File: config.mk
export PLATFORM = asap7
export DESIGN_NAME = global_input_network
export DESIGN_NICKNAME = d
export VERILOG_FILES = /design/src/rtl/gin_pkg.sv /design/src/rtl/gin_xbus.sv /design/src/rtl/global_input_network.sv
export SDC_FILE = /design/constraint.sdc
export NUM_CORES = 2
export LEC_CHECK = 0
export ABC_AREA = 1
export ABC_CLOCK_PERIOD_IN_PS = 1290
export BUFFER_PORTS_ARGS = -buffer_cell BUFx2_ASAP7_75t_R
export CAP_MARGIN = 20
export CORE_AREA = 1 1 57.1 57.3
export CORNER = BC
export CTS_BUF_LIST = BUFx2_ASAP7_75t_R BUFx4_ASAP7_75t_R BUFx8_ASAP7_75t_R
export DETAILED_ROUTE_END_ITERATION = 10
export DIE_AREA = 0 0 58.1 58.3
export PLACE_DENSITY = 0.61
export SLEW_MARGIN = 20
export SYNTH_ARGS = -nofsm -noshare
export SYNTH_HDL_FRONTEND = slang
export SYNTH_SLANG_ARGS = --single-unit
File: constraint.sdc
# times in ps, capacitances in fF
create_clock -name clk -period 1290 [get_ports clk]
set_clock_uncertainty 15 [all_clocks]
set_input_delay 258 -clock clk [delete_from_list [all_inputs] [get_ports clk]]
set_output_delay 258 -clock clk [all_outputs]
set_load 2 [all_outputs]
File: src/rtl/gin_pkg.sv
// Shared constants and helpers for the global input network.
package gin_pkg;

    localparam int XBUS_NUMS_DEF = 12;
    localparam int PE_NUMS_DEF   = 14;
    localparam int ID_LEN_DEF    = 5;
    localparam int ROW_LEN_DEF   = 4;
    localparam int VALUE_LEN_DEF = 8;

    // All-ones marks a register as unmapped; it never matches any tag.
    localparam logic [ROW_LEN_DEF-1:0] UNMAPPED_ROW = '1;
    localparam logic [ID_LEN_DEF-1:0]  UNMAPPED_ID  = '1;

    // Flat PE index used for the ID chain, pe_ready and pe_enable_data.
    function automatic int pe_index(input int bus, input int pe, input int pe_nums);
        return bus * pe_nums + pe;
    endfunction

endpackage

File: src/rtl/gin_xbus.sv
// One horizontal bus: row compare, per-PE ID compare, local ready-AND
// and enable gating from the global ready.
module gin_xbus #(
    parameter int PE_NUMS = 14,
    parameter int ID_LEN  = 5,
    parameter int ROW_LEN = 4
) (
    input  logic [ROW_LEN-1:0]         row_reg,
    input  logic [PE_NUMS*ID_LEN-1:0]  id_reg,
    input  logic [ROW_LEN-1:0]         row_tag,
    input  logic [ID_LEN-1:0]          col_tag,
    input  logic                       enable,
    input  logic [PE_NUMS-1:0]         pe_ready,
    input  logic                       ready,
    output logic                       bus_ok,
    output logic [PE_NUMS-1:0]         pe_en
);

    logic               row_hit;
    logic [PE_NUMS-1:0] match;

    // Match each PE against the tag; unmapped (all-ones) registers never hit.
    always_comb begin
        row_hit = enable && (row_reg == row_tag) && (row_reg != {ROW_LEN{1'b1}});
        match   = '0;
        for (int p = 0; p < PE_NUMS; p++) begin
            match[p] = row_hit
                && (id_reg[p*ID_LEN +: ID_LEN] == col_tag)
                && (id_reg[p*ID_LEN +: ID_LEN] != {ID_LEN{1'b1}});
        end
    end

    // A bus blocks the transfer only if one of its targets is not ready.
    assign bus_ok = &(~match | pe_ready);
    assign pe_en  = match & {PE_NUMS{ready}};

endmodule

File: src/rtl/global_input_network.sv
// Global input network: row/ID scan chains, per-bus match logic and an
// atomic multicast handshake to the PE array.
module global_input_network
    import gin_pkg::*;
#(
    parameter int XBUS_NUMS = XBUS_NUMS_DEF,
    parameter int PE_NUMS   = PE_NUMS_DEF,
    parameter int ID_LEN    = ID_LEN_DEF,
    parameter int ROW_LEN   = ROW_LEN_DEF,
    parameter int VALUE_LEN = VALUE_LEN_DEF
) (
    input  logic                                      clk,
    input  logic                                      rst,
    input  logic                                      enable,
    output logic                                      ready,
    input  logic [ROW_LEN-1:0]                        row_tag,
    input  logic [ID_LEN-1:0]                         col_tag,
    input  logic [VALUE_LEN-1:0]                      value,
    input  logic                                      set_row,
    input  logic [ROW_LEN-1:0]                        row_scan_in,
    output logic [ROW_LEN-1:0]                        row_scan_out,
    input  logic                                      set_id,
    input  logic [ID_LEN-1:0]                         id_scan_in,
    output logic [ID_LEN-1:0]                         id_scan_out,
    input  logic [XBUS_NUMS*PE_NUMS-1:0]              pe_ready,
    output logic [(VALUE_LEN+1)*XBUS_NUMS*PE_NUMS-1:0] pe_enable_data
);

    localparam int NPE = XBUS_NUMS * PE_NUMS;

    logic [XBUS_NUMS*ROW_LEN-1:0] row_q, row_d;
    logic [NPE*ID_LEN-1:0]        id_q, id_d;
    logic [XBUS_NUMS-1:0]         bus_ok;
    logic [NPE-1:0]               pe_en;
    logic                         cfg_busy;

    // Scan chains: element 0 sits in the LSBs and takes the scan input.
    always_comb begin
        row_d = row_q;
        id_d  = id_q;
        if (set_row) row_d = {row_q[(XBUS_NUMS-1)*ROW_LEN-1:0], row_scan_in};
        if (set_id)  id_d  = {id_q[(NPE-1)*ID_LEN-1:0], id_scan_in};
    end

    // Config registers reset to unmapped so nothing matches until loaded.
    always_ff @(posedge clk or negedge rst) begin
        if (!rst) begin
            row_q <= '1;
            id_q  <= '1;
        end else begin
            row_q <= row_d;
            id_q  <= id_d;
        end
    end

    assign row_scan_out = row_q[XBUS_NUMS*ROW_LEN-1 -: ROW_LEN];
    assign id_scan_out  = id_q[NPE*ID_LEN-1 -: ID_LEN];

    // Config shifts take priority over data; reset also holds ready low.
    assign cfg_busy = set_row | set_id;
    assign ready    = enable & rst & ~cfg_busy & (&bus_ok);

    for (genvar b = 0; b < XBUS_NUMS; b++) begin : g_xbus
        localparam int BASE = pe_index(b, 0, PE_NUMS);
        gin_xbus #(
            .PE_NUMS (PE_NUMS),
            .ID_LEN  (ID_LEN),
            .ROW_LEN (ROW_LEN)
        ) u_xbus (
            .row_reg  (row_q[b*ROW_LEN +: ROW_LEN]),
            .id_reg   (id_q[BASE*ID_LEN +: PE_NUMS*ID_LEN]),
            .row_tag  (row_tag),
            .col_tag  (col_tag),
            .enable   (enable),
            .pe_ready (pe_ready[BASE +: PE_NUMS]),
            .ready    (ready),
            .bus_ok   (bus_ok[b]),
            .pe_en    (pe_en[BASE +: PE_NUMS])
        );
    end

    // Pack enable bit above the broadcast data word for every PE.
    always_comb begin
        pe_enable_data = '0;
        for (int k = 0; k < NPE; k++) begin
            pe_enable_data[k*(VALUE_LEN+1) +: VALUE_LEN+1] = {pe_en[k], value};
        end
    end

endmodule

==> flow_summary_export.csv <==
group,metric,value,unit
timing,finalCritPeriodShare,85.33,%
worst_setup_path,endpoint_kind,"output port",
worst_setup_path,cp-startpoint,"row_tag[2]",
finish,fin_area,0.001009,sq mm
place,dpl.hpwl,18170,microns
die,ios,1721,
cts,cts_made_buffers,107,
die,fp-row-count,208,
worst_setup_path,worstSetupStartpointType,"input pin",
place,place_congestion,0.5742,
die,die_h,58.30,microns
cts,ctsHoldBuffers,0,
power,clockPowerShare,27.8,%
cts,clk_latency,84,ps
synth,ys_types,38,
routing,dr.pass1.iters,7,
finish,drive_gt1_share,23.66,%
place,place_area,980.7,sq um
cts,ctsResizeCount,0,
hold_path,hold_path_startpoint,"id_q[483]",
routing,num_vias,60880,
finish,finish.net_count,7889,
routing,drt_iter0_markers,1474,
grt,grt_use_total,8.367,%
status,violations,"slew limit",
power,power,0.003251,W
timing,relSlewSlack,-8.275,%
synth,ys_seq_area_share,33.23,%
power,combPwrFrac,33.2,%
power,p_int,0.002103,W
cts,clk_pin_slew,11,ps
worst_setup_path,critPathKind,"input pin to output port",
routing,viasPerCell,7.252,
cts,cts_setup_buffers,0,
grt,grt_max_degree,169,
timing,rsz0062_at_grt,"false",
timing,finalCriticalPeriod,1101,ps
cts,cts_sinks,888,
power,powerDensity,3222,mW/mm^2
cts,tritoncts,"built",
synth,syn-mean-instance-area,0.1277,sq um
timing,fmax,0.9084,GHz
routing,wire_per_inst,2.897,microns
grt,grt_pass1_vias,52770,
die,core-area,0.003148,sq mm
timing,hold_viol,0,
synth,ys_top_cells_by_area,"DFFASRHQNx1, BUFx2, NOR2x1, XOR2x2, AO21x1",
place,port_buffers,368,
power,switchingPower,0.001148,W
worst_setup_path,r2r-start,"id_q[299]",
power,cellLeakagePower,502.4,nW
timing,setup-violations-final,0,
power,p_seq_share,39.0,%
hold_path,hp-class,"flop to flop",
synth,ys_ff_latch,888,
synth,yosys.area.top_type,"DFFASRHQNx1",
finish,regArea,336.6,sq um
timing,fin_tns_setup,0,ps
finish,syn2layout_area_growth,-0.4033,%
synth,synth_top_area_share,33.23,%
status,status,"finished with violations",
worst_setup_path,cp.arrival,828,ps
finish,antenna_cells,0,
cts,cts_buffer_depth,3,
routing,routed_wl,24320,microns
power,switching_share,35.30,%
synth,yosysWarnings,1,
routing,detail-route-antenna-nets,0,
grt,overflow,0,
worst_setup_path,required,1017,ps
synth,synth_cells,7936,
synth,synth_area,0.001013,sq mm
die,dieWidth,58.10,microns
die,die_area,0.003387,sq mm
worst_setup_path,worstPathMaxFanout,20,
routing,drc,0,
die,start_util,32.18,%
cts,cts_root_buf,"BUFx8",
finish,num-fill-cells,14070,
cts,h-tree-depth,3,
run,cap_violations,0,
timing,worst_pin_slew,346.5,ps
timing,maxSlewViolCount,40,
power,ir_worst_vdd,0.001219,V
finish,multi_input_comb_area,510.3,sq um
grt,grt_pass1_wl,34550,microns
power groups by stage:
stage	clock network, W	registers [W]	logic [W]
2_1_floorplan	0	0.00125	0.00109
3_3_place_gp	0	0.00128	0.00106
3_5_place_dp	0	0.00128	0.00107
4_1_cts	0.000913	0.00127	0.00108
5_1_grt	0.000951	0.00128	0.00113
6_report	0.000903	0.00127	0.00108
metal layers:
layer / global-route usage, % / up-vias / wire length (microns)
M3: 15.49 / 3338 / 10850
M5: 1.374 / 344 / 683
M4: 3.125 / 1358 / 2956
M2: 21.10 / 34290 / 9774
M7: 0 / - / 0
M1: - / 21540 / -
M6: 0.1768 / 8 / 59
state kept, by name, indices dropped and copies added (netlist names):
signal  count
row_q      48
id_q      840
Yosys cell counts (all sizes together):
library cell  instances
NOR3                219
AOI21                60
AOI211                4
TIEHI                 1
OAI21                77
AND3                 77
DFFASRHQN           888
XOR2                455
OR2                  45
NOR2               1328
AO21                732
OAI22                 3
OR5                   3
BUF                1708
NAND3               245
AND2                  3
OA21                167
AO22                  1
OR4                  12
NAND2               579
XNOR2               398
AO221                 2
INV                 865
OR3                  34
AND5                  1
AND4                 29
cell families (layout without fill, tap and decap cells):
family	count (synthesis)	after routing	synth area share (%)
other	1	888	0.004317
flip-flops	888	888	33.23
AO/OA/AOI/OAI	1046	1046	9.734
XOR/XNOR	853	853	13.52
buffers and inverters	2573	1519	16.40
AND/OR/NAND/NOR	2575	2575	27.11
critical path, cell delays in order:
cell and delay, ps:
BUFx2 33, NAND3x1 63, AOI21x1 19, NOR2x2 33, INVx2 45, NOR2x1 20, AOI21x1 10, NAND2x1 29
NOR2x1 26, NAND3x1 21, NOR2x1 17, NAND2x2 41, BUFx16f 28, BUFx6f 44, NOR3x1 15, BUFx2 23
through the flow:
stage	setup WS (ps)	hold WS, ps	util [%]	instances
after floorplan	483.0	36.81	-	8823
final	189.2	35.89	32.05	8395
after global routing	166.9	38.43	32.05	8395
after CTS	206.6	33.62	32.02	8392
after global placement	170.4	39.42	31.12	8200
after detailed placement	208.3	39.58	31.16	8204
path summary, 6_finish.rpt:
check                                       end  slack, ps  cells past startpoint
max                        pe_enable_data[1331]        189                     16
min                                   id_q[488]         36                      2
max reg2reg                           id_q[304]       1161                      2
min reg2reg                           id_q[488]         36                      2
max in group asynchronous             id_q[839]        650                      6
min in group asynchronous             id_q[264]        159                      1
cell type report:
type	count	share of cell area [%]
multi-input combinational	4474	50.57
sequential	888	33.36
timing repair buffer	466	3.938
tie	888	3.849
inverter	865	3.766
clock buffer	172	2.598
tap	626	1.809
clock inverter	16	0.1098
layout by cell type (no fill, tap or decap), types with 5 or more instances in the layout:
master and instances:
BUFx5 5, TIEHIx1 888, BUFx2 399, XOR2x2 455, NOR3x2 109, INVx2 14
OR4x1 12, BUFx3 51, NOR2x1 1321, AND3x1 77, INVx1 858, AOI21x1 60
OA21x2 167, AO21x1 732, DFFASRHQNx1 888, NOR2x2 7, BUFx16f 6, OR2x2 45
OAI21x1 77, XNOR2x2 388, AND4x1 29, BUFx8 136, NOR3x1 110, BUFx6f 40
INVx4 5, NAND3x1 245, XNOR2x1 10, NAND2x1 576, OR3x1 34
(Power assumes the default switching activity.)
